### src/rtl/instr_decode_stage.sv
// Decode stage: slices a 32-bit MIPS-style word into fields, immediates,
// jump target and class flags, behind a two-entry output/skid buffer.
module instr_decode_stage #(
  parameter int PC_W        = 32,
  parameter int IMM_W       = 32,
  parameter int STALL_CNT_W = 16
) (
  input  logic                   clk,
  input  logic                   rst_n,
  input  logic                   in_valid,
  output logic                   in_ready,
  input  logic [31:0]            inst_in,
  input  logic [PC_W-1:0]        pc_in,
  input  logic                   flush,
  output logic                   out_valid,
  input  logic                   out_ready,
  output logic [5:0]             opcode,
  output logic [4:0]             rs,
  output logic [4:0]             rt,
  output logic [4:0]             rd,
  output logic [4:0]             sa,
  output logic [5:0]             func,
  output logic [25:0]            instr_index,
  output logic [PC_W-1:0]        pc_out,
  output logic [IMM_W-1:0]       imm_sext,
  output logic [IMM_W-1:0]       imm_zext,
  output logic [PC_W-1:0]        jump_target,
  output logic                   is_rtype,
  output logic                   is_imm_alu,
  output logic                   is_load,
  output logic                   is_store,
  output logic                   is_branch,
  output logic                   is_jump,
  output logic [STALL_CNT_W-1:0] stall_cnt
);

  typedef struct packed {
    logic [5:0]       opcode;
    logic [4:0]       rs;
    logic [4:0]       rt;
    logic [4:0]       rd;
    logic [4:0]       sa;
    logic [5:0]       func;
    logic [25:0]      instr_index;
    logic [PC_W-1:0]  pc;
    logic [IMM_W-1:0] imm_sext;
    logic [IMM_W-1:0] imm_zext;
    logic [PC_W-1:0]  jump_target;
    logic             is_rtype;
    logic             is_imm_alu;
    logic             is_load;
    logic             is_store;
    logic             is_branch;
    logic             is_jump;
  } dec_t;

  dec_t                   dec_d;
  dec_t                   out_q;
  dec_t                   skid_q;
  logic                   out_v_q;
  logic                   skid_v_q;
  logic [STALL_CNT_W-1:0] cnt_q;
  logic [PC_W-1:0]        pc_plus4;
  logic [5:0]             op;
  logic                   accept;
  logic                   consume;
  logic                   stalled;

  assign op       = inst_in[31:26];
  assign pc_plus4 = pc_in + PC_W'(4);

  always_comb begin
    dec_d             = '0;
    dec_d.opcode      = op;
    dec_d.rs          = inst_in[25:21];
    dec_d.rt          = inst_in[20:16];
    dec_d.rd          = inst_in[15:11];
    dec_d.sa          = inst_in[10:6];
    dec_d.func        = inst_in[5:0];
    dec_d.instr_index = inst_in[25:0];
    dec_d.pc          = pc_in;
    dec_d.imm_sext    = IMM_W'($signed(inst_in[15:0]));
    dec_d.imm_zext    = IMM_W'(inst_in[15:0]);
    dec_d.jump_target = {pc_plus4[PC_W-1:28], inst_in[25:0], 2'b00};
    unique case (1'b1)
      (op == 6'b000000):      dec_d.is_rtype   = 1'b1;
      (op[5:1] == 5'b00001):  dec_d.is_jump    = 1'b1;
      (op == 6'b000001),
      (op[5:2] == 4'b0001):   dec_d.is_branch  = 1'b1;
      (op[5:3] == 3'b001):    dec_d.is_imm_alu = 1'b1;
      (op[5:3] == 3'b100):    dec_d.is_load    = 1'b1;
      (op[5:3] == 3'b101):    dec_d.is_store   = 1'b1;
      default: ;
    endcase
  end

  assign in_ready = ~skid_v_q;
  assign accept   = in_valid & in_ready;
  assign consume  = out_v_q & out_ready;
  assign stalled  = out_v_q & ~out_ready;

  // SKID only fills while OUT is held, so it always drains into OUT first
  always_ff @(posedge clk or negedge rst_n) begin
    if (!rst_n) begin
      out_q    <= '0;
      skid_q   <= '0;
      out_v_q  <= 1'b0;
      skid_v_q <= 1'b0;
    end else if (flush) begin
      out_v_q  <= 1'b0;
      skid_v_q <= 1'b0;
    end else if (!out_v_q || consume) begin
      if (skid_v_q) begin
        out_q    <= skid_q;
        out_v_q  <= 1'b1;
        skid_v_q <= 1'b0;
      end else if (accept) begin
        out_q   <= dec_d;
        out_v_q <= 1'b1;
      end else begin
        out_v_q <= 1'b0;
      end
    end else if (accept) begin
      skid_q   <= dec_d;
      skid_v_q <= 1'b1;
    end
  end

  always_ff @(posedge clk or negedge rst_n) begin
    if (!rst_n) begin
      cnt_q <= '0;
    end else if (stalled && !(&cnt_q)) begin
      cnt_q <= cnt_q + 1'b1;
    end
  end

  assign out_valid   = out_v_q;
  assign opcode      = out_q.opcode;
  assign rs          = out_q.rs;
  assign rt          = out_q.rt;
  assign rd          = out_q.rd;
  assign sa          = out_q.sa;
  assign func        = out_q.func;
  assign instr_index = out_q.instr_index;
  assign pc_out      = out_q.pc;
  assign imm_sext    = out_q.imm_sext;
  assign imm_zext    = out_q.imm_zext;
  assign jump_target = out_q.jump_target;
  assign is_rtype    = out_q.is_rtype;
  assign is_imm_alu  = out_q.is_imm_alu;
  assign is_load     = out_q.is_load;
  assign is_store    = out_q.is_store;
  assign is_branch   = out_q.is_branch;
  assign is_jump     = out_q.is_jump;
  assign stall_cnt   = cnt_q;

endmodule

### config.mk
export PLATFORM = ihp-sg13g2
export DESIGN_NAME = instr_decode_stage
export DESIGN_NICKNAME = d
export VERILOG_FILES = /design/src/rtl/instr_decode_stage.sv
export SDC_FILE = /design/constraint.sdc
export NUM_CORES = 1
export LEC_CHECK = 0
export BUFFER_PORTS_ARGS = -buffer_cell sg13g2_buf_1
export CORE_UTILIZATION = 35
export DETAILED_ROUTE_END_ITERATION = 7
export GPL_TIMING_DRIVEN = 1
export SLEW_MARGIN = 20
export SYNTH_ARGS = -nofsm -noshare
export SYNTH_HDL_FRONTEND = slang
export SYNTH_SLANG_ARGS = --single-unit
### constraint.sdc
create_clock -name clk -period 3.1 [get_ports clk]
set_input_delay 0.62 -clock clk [delete_from_list [all_inputs] [get_ports clk]]
set_output_delay 0.62 -clock clk [all_outputs]
set_load 0.03 [all_outputs]
==> results by stage, run 1 <==
Status:
- The flow ran to the end, but the final reports show violations.
- The checks that failed: fanout limit.

Detailed routing:
- Detailed routing placed a total of 15.4 mm of wire on Metal3.
- The detail-routed net length per standard cell is 29.5 um.
- The post-route Metal2 wirelength is 15.7 mm.
- The amount of wire on Metal4 after detailed routing is 309 um.
- The first detailed-routing pass ran for 4 iterations.
- The routed design has 31.4 mm of wire.
- The ratio of routed vias to standard cells is 5.64.
- Detailed routing inserted a total of 5991 vias.
- The post-detailed-route count of antenna-violating nets is 0.
- For this run, design rule violations remaining after detail routing come to 0.
- After the first detailed-routing iteration, the DRC count stood at 267.

STA:
- For the final database, setup skew stands at 0.00729 ns.
- Setup repair after global routing left no endpoint under its margin.
- The final sum of negative setup slack is 0 ns.
- The count of final hold-check violations came to 0.
- The number of endpoints failing setup at the final stage is 0.
- The actual slew at the worst max-slew pin is 0.421 ns.
- The max-fanout violation count is 1.
- Static timing analysis puts the maximum clock frequency at 574 MHz.
- The shortest clock period the worst path allows after layout is 1.74 ns.
- The worst pin sits at a relative slew slack of 0.832.
- The part of the cycle the worst path needs is 0.562.
- The final-report max-slew violation count is 0.

Clock tree:
- In this run the number of H-tree levels came out at 5.
- The number of resized instances in the post-cts repair step is 0.
- The tree is rooted in a buf_8.
- The longest clock path from root to sink contains 3 buffers.
- The clock transition time at the flip-flop clock pins of the worst setup and hold paths is 0.02 ns.
- Clock latency on the worst-skew pair, taken at its later pin, is 0.37 ns.
- Buffers inserted to repair hold after CTS numbered 0.
- In this run, CTS created clock tree buffers numbering 49.
- TritonCTS built the clock tree.
- The total number of clock tree sinks is 166.
- Once the clock tree was built, the setup fixing pass inserted 0 buffers.

Setup path:
- The nature of the critical path startpoint is a flip-flop.
- On the critical path the largest part of the delay comes from buffers and inverters.
- The delay of the slowest critical-path stage is 0.41 ns.
- The endpoint required time on the critical path is 3.34 ns.
- The signal on the critical path passes through buf_1 -> inv_1 -> nand4_1 -> buf_1 -> buf_1 -> nor3_1 -> a21oi_1.
- The arrival time of the worst setup path is 1.98 ns.
- Among the stages of the critical path, the cell type that occurs most often is buf_1.
- The worst-path cell with the longest stage delay is nand4_1.
- The maximum fanout along the worst path is 8.
- The worst setup path is captured at a flip-flop.
- The category of the critical setup timing path is reg -> reg.
- The buffer and inverter count on the worst path is 4.

Logic synthesis:
- The share of synthesized area in the top cell type comes to 0.568.
- The cell area that synthesis handed to floorplanning was 14300 sq um.
- The number of different library cells in the post-synthesis netlist is 33.
- The primary flip-flop cell chosen by synthesis mapping is dfrbpq_1.
- The register bit count reported by yosys is 166.
- The multiplexer share of the synthesized area is 0.0811.
- dfrbpq_1 takes more of the synthesized area than any other cell.
- After synthesis, the largest family of logic cells by area is simple AND/OR/NAND/NOR gates.
- Of the total synthesized cell area, the portion taken by XOR and XNOR cells is 0.0122.
- The share of the synthesized area in compound gates (AO/OA/AOI/OAI) is 0.108.
- Each instance of the synthesized netlist takes up on average 17.8 sq um.
- Of the total synthesized cell area, the portion taken by AND, OR, NAND and NOR gates is 0.137.
- Counting every instance in the synthesized netlist gives 805.
- Of the synthesized area, sequential elements account for 0.568.
- After synthesis, the cell types taking the most area are dfrbpq_1 (57%), mux2_1 (8.1%), buf_1 (7.3%), o21ai_1 (5.4%), a21oi_1 (4.9%).
- For this run, the number of Yosys warnings is 1.

Power and ir drop:
- IR analysis of the VDD net gives a maximum drop of 5030 uV.
- The cell area power density is 393 nW/um^2.
- For this design the static power due to leakage is 1560 nW.
- The design draws 6.77 mW.

Final layout:
- The final antenna diode count is 0.
- Excluding fillers, the count of instances in the completed layout stands at 1062.
- For this run, the share of the core covered by cells in the final layout is 0.426.
- In the final layout, the share of cells above drive strength 1 is 0.0612.
- Counting the fill cells in the layout gives 2410.
- Relative to the synthesized area, the layout overhead comes to 20.2%.
- The final layout contains 1127 nets.

Place:
- The post-DP HPWL is 25.3 mm.
- The count of buffers added on input and output ports is 260.
- At the end of routability-driven placement, the weighted congestion stood at 0.531.
- The number of placed instances, taps included, is 1007.

Global routing:
- The number of global-route vias before repair came to 6509.
- The initial antenna violation count was 0.
- The largest net degree at the start of global routing is 17.
- The first global-routing pass estimated 46.8 mm of wire.
- The total track usage is 0.0721.
- Global routing finished with a remaining overflow of 0.

Die:
- The area of the die is 56300 sq um.
- The placeable core region is 40400 sq um.
- The starting density of the core is 0.355.
- The number of well-tap cells placed is 0.
- Measured along the x axis, the die boundary spans 237 um.
- The die is 237 um tall.
- The number of ports placed on the die boundary is 279.
- The floorplan has 53 rows.

Job:
- Across the run, the number of max-cap violations was 0.

Hold path:
- The worst hold path belongs to the class reg -> reg.
-- final cells by class --
type	instances	area (sq um)	share of cell area
inverters	7	38.1	0.00221
repair buffers	349	2530	0.147
flip-flops and latches	166	8130	0.472
clock inverters	6	32.7	0.00190
tie cells	18	131	0.00759
clock buffers	49	1500	0.0873
multi-input cells	467	4850	0.282
-- worst reg2reg max path, stage by stage (launching register included) --
cell,delay (ns)
dfrbpq_1,0.17
buf_1,0.14
inv_1,0.20
nand4_1,0.41
buf_1,0.27
buf_1,0.23
nor3_1,0.14
a21oi_1,0.05
-- final timing paths --
kind / startpoint / end / slack, ns / depth (start not counted)
worst max register to register: skid_v_q / skid_q[34] / 1.36 / 7
worst min-delay path: pc_out[3] / pc_out[3] / 0.28 / 2
worst min register to register: pc_out[3] / pc_out[3] / 0.28 / 2
min in group asynchronous: rst_n / stall_cnt[6] / 0.57 / 1
worst max-delay path: skid_v_q / skid_q[34] / 1.36 / 7
max in group asynchronous: rst_n / pc_out[11] / 1.71 / 4
-- cells in the mapped netlist (all sizes together) (4+ instances only) --
library cell,number
nor2,18
nand3,6
nor3,14
buf,164
and3,4
xnor2,7
xor2,5
dfrbpq,166
a21oi,80
inv,7
and2,65
nand4,10
mux2,64
o21ai,86
nand2,90
-- flip-flops by register name, summed over array words and instances (netlist names) --
signal	cells
func	5
is_rtype	1
is_jump	1
pc_out	32
sa	4
opcode	6
is_load	1
jump_target	5
stall_cnt	16
is_store	1
out_valid	1
instr_index	4
is_branch	1
skid_q	74
rd	4
skid_v_q	1
rs	4
rt	4
is_imm_alu	1
-- cells by family (layout without fill, tap and decap cells) --
logic type,Yosys count,in the layout
other,1,18
AO/OA/AOI/OAI,168,168
multiplexers,64,64
flip-flops,166,166
AND/OR/NAND/NOR,223,223
XOR/XNOR,12,12
buffers and inverters,171,411
-- power breakdown --
part           total (mW)  switching (mW)  internal [mW]
Sequential           3.56           0.153           3.41
Combinational       0.965           0.664          0.301
Clock                2.24           0.707           1.53
Total                6.77            1.52           5.24
-- routing by layer --
| layer | up-vias | share of wire | track usage |
|---|---|---|---|
| Metal5 | - | 0 | 0 |
| Metal1 | 3217 | - | - |
| Metal3 | 45 | 0.49 | 0.126 |
| Metal2 | 2729 | 0.50 | 0.165 |
| Metal4 | 0 | 0.0098 | 0.000541 |
-- metrics by stage --
| stage | hold WS (ns) | area, sq um | worst slack [ns] |
|---|---|---|---|
| after global placement | 0.271 | 15700 | 1.12 |
| after floorplan | 0.261 | 14400 | 1.65 |
| final | 0.280 | 17200 | 1.36 |
| after CTS | 0.282 | 17200 | 1.27 |
| after detailed placement | 0.275 | 15700 | 1.08 |
| after global routing | 0.287 | 17200 | 1.11 |
-- cell usage in the layout (no fill, tap or decap), types with 7 or more instances in the layout --
cell and count:
buf_8 33, xnor2_1 7, nor3_1 8, o21ai_1 86
dfrbpq_1 166, inv_1 13, nand4_1 10, nor2_1 18
a21oi_1 77, nand2_1 90, buf_16 16, tielo 18
buf_1 348, mux2_1 64, and2_1 65
(Power assumes the default switching activity.)
==> inputs of run 2 (changes only) <==
Clock period 3.1 ns to 1.7 ns, I/O delays scaled along.
==> run 2 against run 1 <==
Net effect: critical path depth shrank 4; wire length is 0.90% lower; first-iteration DRC count decreased by 13%; clock power is 82% higher; clock skew shrank 0.0029 ns; worst hold slack lost 0.12 ns; sequential share of layout area down 0.67 points; the run still ends with fanout limit unresolved; power grew 83%; non-clock buffer count is 12 higher; die area stayed put.
==> results by stage, run 2 (same netlist as run 1, synthesis figures left out) <==
Status:
- The flow ran to the end, but the final reports show violations.
- The checks that failed: fanout limit.

Global routing:
- The initial antenna violation count is 0 (unchanged).
- The largest net degree at the start of global routing came to 17 (unchanged).
- The Metal4 routing resource usage after global routing was 0.000618 (+0.0000773).
- The global routing's busiest layer is Metal2.
- The wire length of the first global-routing pass is 46.5 mm (-0.59%).
- The Metal2 global-route usage is 0.163 (-0.00247).
- The total track usage came to 0.0711 (-0.000980).
- The number of global-route vias before repair was 6578 (+1.1%).
- The global-route congestion overflow total is 0 (unchanged).
- The Metal3 global-route usage is 0.124 (-0.00160).

STA:
- The final worst setup slack was 0.273 ns (-1.08 ns).
- The shortest clock period the worst path allows after layout is 1.43 ns.
- The actual slew at the worst max-slew pin is 0.391 ns (-0.0301 ns).
- The number of endpoints failing setup at the final stage is 0 (unchanged).
- Timing would allow up to 701 MHz.
- The final sum of negative setup slack is 0 ns (unchanged).
- The final-report max-slew violation count is 0 (unchanged).
- The part of the cycle the worst path needs is 0.839.
- The worst-case clock skew was 0.00444 ns (-0.00285 ns).
- The max-fanout violation count was 1 (unchanged).
- The relative slew slack is 0.844 (+0.0120).
- Setup repair after global routing left no endpoint under its margin.
- The count of final hold-check violations is 0 (unchanged).

Power and ir drop:
- The share of total power in combinational logic is 0.144 (about the same).
- The leakage power is 1550 nW (-0.58%).
- The share of total power in the clock network is 0.331 (about the same).
- The internal power consumption was 9.58 mW (+83%).
- The switching share of total power is 0.224 (-0.000922).
- The cell area power density is 707 nW/um^2 (+80%).
- The maximum vdd ir drop is 11100 uV (+120%).
- The power dissipated by switching net loads came to 2.77 mW (+82%).
- The sequential cell fraction of total power came to 0.526 (about the same).
- The total power of the final layout came to 12.4 mW (+83%).

Clock tree:
- The post-cts hold buffer count is 0 (unchanged).
- The tree is rooted in a buf_8.
- The number of H-tree levels is 5 (unchanged).
- The number of buffers inserted during clock tree synthesis is 49 (unchanged).
- The number of resized instances in the post-cts repair step is 0 (unchanged).
- The total number of clock tree sinks is 166 (unchanged).
- The insertion delay to the later sink of the worst-skew pair came to 0.37 ns (about the same).
- The buffer depth of the longest clock path is 3 (unchanged).
- The buffers inserted during post-CTS setup optimization is 0 (unchanged).
- The clock transition time at the flip-flop clock pins of the worst setup and hold paths is 0.03 ns (about the same).
- The TritonCTS clock tree is done.

Die:
- The placeable core region came to 40400 sq um (unchanged).
- The number of well-tap cells placed is 0 (unchanged).
- The number of ports placed on the die boundary is 279 (unchanged).
- The die outline height is 237 um (unchanged).
- The number of rows created at floorplan is 53 (unchanged).
- The starting density of the core is 0.355 (unchanged).
- The area of the die is 56300 sq um (unchanged).
- The horizontal die dimension was 237 um (unchanged).

Setup path:
- The kind of end point of the critical path is an output port.
- The capture instance of the worst register-to-register path is skid_q[3].
- The logic depth of the worst register-to-register path was 5 (-2).
- The endpoint required time on the critical path is 1.36 ns (-1.98 ns).
- The register-to-register setup slack is 0.36 ns (-1.00 ns).
- The critical path is of the reg -> out type.
- STA classifies the critical path startpoint as a flip-flop.
- The arrival time of the worst setup path came to 1.09 ns (-0.89 ns).
- The maximum fanout along the worst path is 8 (unchanged).
- The source of the worst register-to-register timing path is out_valid.

Detailed routing:
- The total via count in the routed design is 6005 (+0.23%).
- The routed length on Metal3 is 15.1 mm (-1.9%).
- The post-detailed-route count of antenna-violating nets is 0 (unchanged).
- The remaining routing DRC violations was 0 (unchanged).
- The detail-routed net length per standard cell came to 28.9 um (-2.0%).
- The violation count after the first detailed-route iteration is 233 (-13%).
- The ratio of routed vias to standard cells is 5.59 (-0.89%).
- The number of search-and-repair iterations in the first detailed-routing pass is 4 (unchanged).
- The detailed-route wire length is 31.1 mm (-0.90%).
- The amount of wire on Metal4 after detailed routing is 242 um (-22%).
- The post-route Metal2 wirelength was 15.7 mm (+0.47%).

Final layout:
- The relative area change from synthesis to final layout is 22.0%.
- Counting flops per register, the top entry is skid_q.
- The number of inserted filler cells in the final layout came to 2396 (-0.58%).
- The final antenna diode count is 0 (unchanged).
- The top cell types in the final layout, fill and taps aside, are buf_1 (329), dfrbpq_1 (166), nand2_1 (90), o21ai_1 (86), a21oi_1 (77).
- The final net count is 1139 (+1.1%).
- The fraction of layout cells with a size suffix above 1 is 0.0894 (+0.0282).
- The final standard cell utilization of the core is 0.433 (+0.00615).
- The final cell count without fillers is 1074 (+1.1%).
- The number of flip-flops under the largest register name is 74 (unchanged).
- The commonest non-fill, non-tap cell in the layout is buf_1.

Place:
- The worst slack after detailed placement is 0.171 ns (-0.910 ns).
- The number of cells in the design after placement is 1019 (+1.2%).
- The number of input and output port buffers inserted is 260 (unchanged).
- The weighted congestion reported at the end of routability-driven placement is 0.520 (-2.0%).
- The post-DP HPWL is 24.9 mm (-1.5%).

Hold path:
- The worst hold path belongs to the class in -> reg.
- The worst hold path cell count is 2 (unchanged).
- The sink of the worst hold path is out_valid.
- The worst hold path begins at flush.

Job:
- The number of maximum-capacitance constraint violations is 0 (unchanged).
==> run 2: power groups by stage <==
stage | clock, mW | sequential [mW] | combinational (mW)
final | 4.08 | 6.49 | 1.78
after global routing | 4.33 | 6.56 | 1.92
after CTS | 4.15 | 6.50 | 1.81
after detailed placement | 0 | 6.54 | 1.80
after global placement | 0 | 6.52 | 1.78
after floorplan | 0 | 6.76 | 1.00
==> run 2: per-stage QoR <==
stage / hold WS, ns / area (sq um)
6_report: 0.163 / 17500
5_1_grt: 0.139 / 17500
4_1_cts: 0.141 / 17500
3_5_place_dp: 0.274 / 15900
3_3_place_gp: 0.270 / 15900
2_1_floorplan: 0.261 / 14400
==> run 2: worst max path at each step <==
stage,startpoint,end,slack [ns],cells after the start
6_report,instr_index[15],imm_zext[15],0.27,3
5_1_grt,instr_index[15],imm_zext[15],0.15,3
4_1_cts,instr_index[15],imm_zext[15],0.23,3
3_5_place_dp,out_ready,skid_q[168],0.17,6
3_3_place_gp,out_ready,skid_q[131],0.25,6
2_1_floorplan,out_ready,stall_cnt[14],0.53,5
==> run 2: layout make-up <==
| cell class | count | area [sq um] | share of cell area |
|---|---|---|---|
| sequential | 166 | 8130 | 0.466 |
| multi-input combinational | 467 | 4850 | 0.278 |
| clock buffer | 49 | 1500 | 0.0861 |
| tie | 18 | 131 | 0.00748 |
| inverter | 7 | 38.1 | 0.00218 |
| timing repair buffer | 361 | 2780 | 0.159 |
| clock inverter | 6 | 32.7 | 0.00187 |
==> run 2: critical path, cell delays in order, from the launching register on <==
cell and delay, ns:
dfrbpq_1 0.24, buf_1 0.16, buf_1 0.15, buf_1 0.18
==> run 2: per-layer routing <==
| metal | share of wire | vias to the layer above |
|---|---|---|
| Metal5 | 0 | - |
| Metal4 | 0.0078 | 0 |
| Metal3 | 0.49 | 40 |
| Metal2 | 0.51 | 2717 |
| Metal1 | - | 3248 |
==> inputs of run 3 (changes only) <==
Clock period 1.7 ns to 1.4 ns, I/O delays scaled along.
==> run 3 against run 2 <==
Net effect: the flow still finishes with violations (fanout limit); clock skew is essentially flat; clock power increased by 22%; sequential power up 21%; wire length is 0.41% higher; critical path depth unchanged; critical path type unchanged; highest routed layer unchanged.
==> results by stage, run 3 (same netlist as run 1, synthesis figures left out) <==
Final layout:
- In the layout the commonest cells are buf_1 (317), dfrbpq_1 (166), nand2_1 (90), o21ai_1 (86), a21oi_1 (77).
- The multi-input logic area is 4850 sq um (unchanged).
- The number of flip-flops under the largest register name is 74 (unchanged).
- The final net count was 1148 (+0.79%).
- The cell area after layout is 17700 sq um (+1.2%).
- The number of inserted filler cells in the final layout came to 2399 (+0.13%).
- The register area is 8130 sq um (unchanged).
- The final antenna diode count is 0 (unchanged).
- The relative area change from synthesis to final layout is 23.4%.
- The final cell count without fillers is 1083 (+0.84%).
- Leaving out fill and tap cells, the most frequent cell in the layout is buf_1.
- skid_q holds more flip-flops than any other register.
- The fraction of layout cells with a size suffix above 1 is 0.108 (+0.0186).

Detailed routing:
- The number of search-and-repair iterations in the first detailed-routing pass is 4 (unchanged).
- The remaining routing DRC violations is 0 (unchanged).
- The post-detailed-route count of antenna-violating nets is 0 (unchanged).
- The detailed-route wire length is 31.2 mm (+0.41%).
- The violation count after the first detailed-route iteration came to 243 (+4.3%).
- The total via count in the routed design is 6027 (+0.37%).
- The ratio of routed vias to standard cells is 5.57 (-0.47%).
- The detail-routed net length per standard cell is 28.8 um (-0.42%).

Die:
- The area of the die came to 56300 sq um (unchanged).
- The placeable core region is 40400 sq um (unchanged).
- The die outline height is 237 um (unchanged).
- The number of rows created at floorplan was 53 (unchanged).
- The starting density of the core came to 0.355 (unchanged).
- The number of ports placed on the die boundary came to 279 (unchanged).
- The number of well-tap cells placed is 0 (unchanged).
- The horizontal die dimension was 237 um (unchanged).

Power and ir drop:
- The cell area power density is 851 nW/um^2 (+20%).
- The total power of the final layout was 15.0 mW (+22%).
- The leakage power is 1540 nW (-0.70%).
- The maximum vdd ir drop came to 34200 uV (+210%).

Global routing:
- The Metal3 global-route usage is 0.122 (-0.00215).
- The Metal4 routing resource usage after global routing was 0.000773 (+0.000155).
- The Metal2 global-route usage is 0.164 (+0.00116).
- The total track usage is 0.0708 (-0.000309).
- The wire length of the first global-routing pass is 45.9 mm (-1.3%).
- The global routing's busiest layer is Metal2.
- The largest net degree at the start of global routing is 17 (unchanged).
- The initial antenna violation count is 0 (unchanged).
- The number of global-route vias before repair is 6412 (-2.5%).
- The global-route congestion overflow total came to 0 (unchanged).

Setup path:
- The maximum fanout along the worst path is 8 (unchanged).
- The cell that appears most often on the critical path is buf_2.
- The endpoint required time on the critical path was 1.12 ns (-0.24 ns).
- Among cell families on the critical path, the largest total delay comes from buffers and inverters.
- The arrival time of the worst setup path came to 0.99 ns (-0.10 ns).
- The critical path in this run is classified as reg -> out.
- The buffer and inverter count on the worst path is 3 (unchanged).
- The worst-path cell with the longest stage delay is dfrbpq_1.
- The delay of the slowest critical-path stage is 0.24 ns (about the same).
- STA classifies the critical path startpoint as a flip-flop.
- The kind of end point of the critical path is an output port.
- The critical path goes through buf_2 -> buf_2 -> buf_2.

Place:
- The weighted congestion reported at the end of routability-driven placement is 0.532 (+2.2%).
- The post-DP HPWL came to 25.0 mm (+0.60%).
- The standard cell area after detailed placement is 16100 sq um (+1.1%).
- The number of input and output port buffers inserted came to 260 (unchanged).
- The number of cells in the design after placement is 1028 (+0.88%).
- The worst slack after detailed placement is 0.0514 ns (-0.120 ns).

STA:
- The shortest clock period the worst path allows after layout is 1.27 ns.
- The count of final hold-check violations is 0 (unchanged).
- The worst-case clock skew was 0.00483 ns (+0.000392 ns).
- The final-report max-slew violation count is 0 (unchanged).
- The relative slew slack is 0.909 (+0.0653).
- Based on the critical path, the design can be clocked at up to 789 MHz.
- The final worst setup slack is 0.133 ns (-0.140 ns).
- The worst hold-check slack was 0.104 ns (-0.0591 ns).
- The actual slew at the worst max-slew pin came to 0.227 ns (-0.164 ns).
- Setup repair after global routing left no endpoint under its margin.
- The number of endpoints failing setup at the final stage is 0 (unchanged).
- The max-fanout violation count is 1 (unchanged).
- The part of the cycle the worst path needs is 0.905.

Clock tree:
- The number of buffers inserted during clock tree synthesis is 49 (unchanged).
- The buffer depth of the longest clock path was 3 (unchanged).
- TritonCTS built the clock tree.
- The total number of clock tree sinks came to 166 (unchanged).
- The insertion delay to the later sink of the worst-skew pair is 0.37 ns (about the same).
- The clock transition time at the flip-flop clock pins of the worst setup and hold paths is 0.03 ns (about the same).
- The number of H-tree levels is 5 (unchanged).
- The post-cts hold buffer count is 0 (unchanged).
- The root buffer cell chosen for the clock tree is buf_8.

Job:
- The number of maximum-capacitance constraint violations is 0 (unchanged).

Hold path:
- The type of the worst min-delay path is in -> reg.

Status:
- The checks that failed: fanout limit.
- The flow ran to the end, but the final reports show violations.
==> run 3: area by class of cell <==
type	count	share of cell area
clock inverters	6	0.00185
multi-input cells	467	0.274
flip-flops and latches	166	0.460
clock buffers	49	0.0851
tie cells	18	0.00739
repair buffers	370	0.169
inverters	7	0.00216
==> run 3: worst paths after layout <==
path                                       from      endpoint  slack, ns  depth (start not counted)
worst min register to register        pc_out[1]     pc_out[1]       0.28                          2
worst max-delay path            instr_index[15]  imm_sext[29]       0.13                          3
worst min-delay path                      flush      skid_v_q       0.10                          2
worst max register to register         skid_v_q     pc_out[4]       0.16                          6
max in group asynchronous                 rst_n    pc_out[27]       0.69                          4
min in group asynchronous                 rst_n      skid_v_q       0.36                          2
==> run 3: stage by stage <==
stage / TNS (ns) / utilization
after floorplan: 0 / -
after global placement: 0 / 0.399
after detailed placement: 0 / 0.399
after CTS: -0.0240 / 0.437
after global routing: 0 / 0.438
final: 0 / 0.438
==> run 3: timing repair <==
action                     CTS  global route
setup endpoints to repair    9            13
setup buffers                0             0
resized for setup            1            12
==> run 3: power by group <==
| part | switching [mW] | internal [mW] |
|---|---|---|
| sequential | 0.341 | 7.54 |
| clock | 1.56 | 3.40 |
| combinational | 1.48 | 0.722 |
==> run 3: worst register-to-register path, stage delays in order (launching register included) <==
cell	delay [ns]
dfrbpq_1	0.21
inv_1	0.08
buf_1	0.19
buf_1	0.20
buf_1	0.21
a21oi_1	0.12
o21ai_1	0.09
==> run 3: routing by layer <==
layer / vias up / wire length, um
Metal4: 0 / 216
Metal3: 34 / 14900
Metal2: 2727 / 16100
Metal1: 3266 / -
Metal5: - / 0
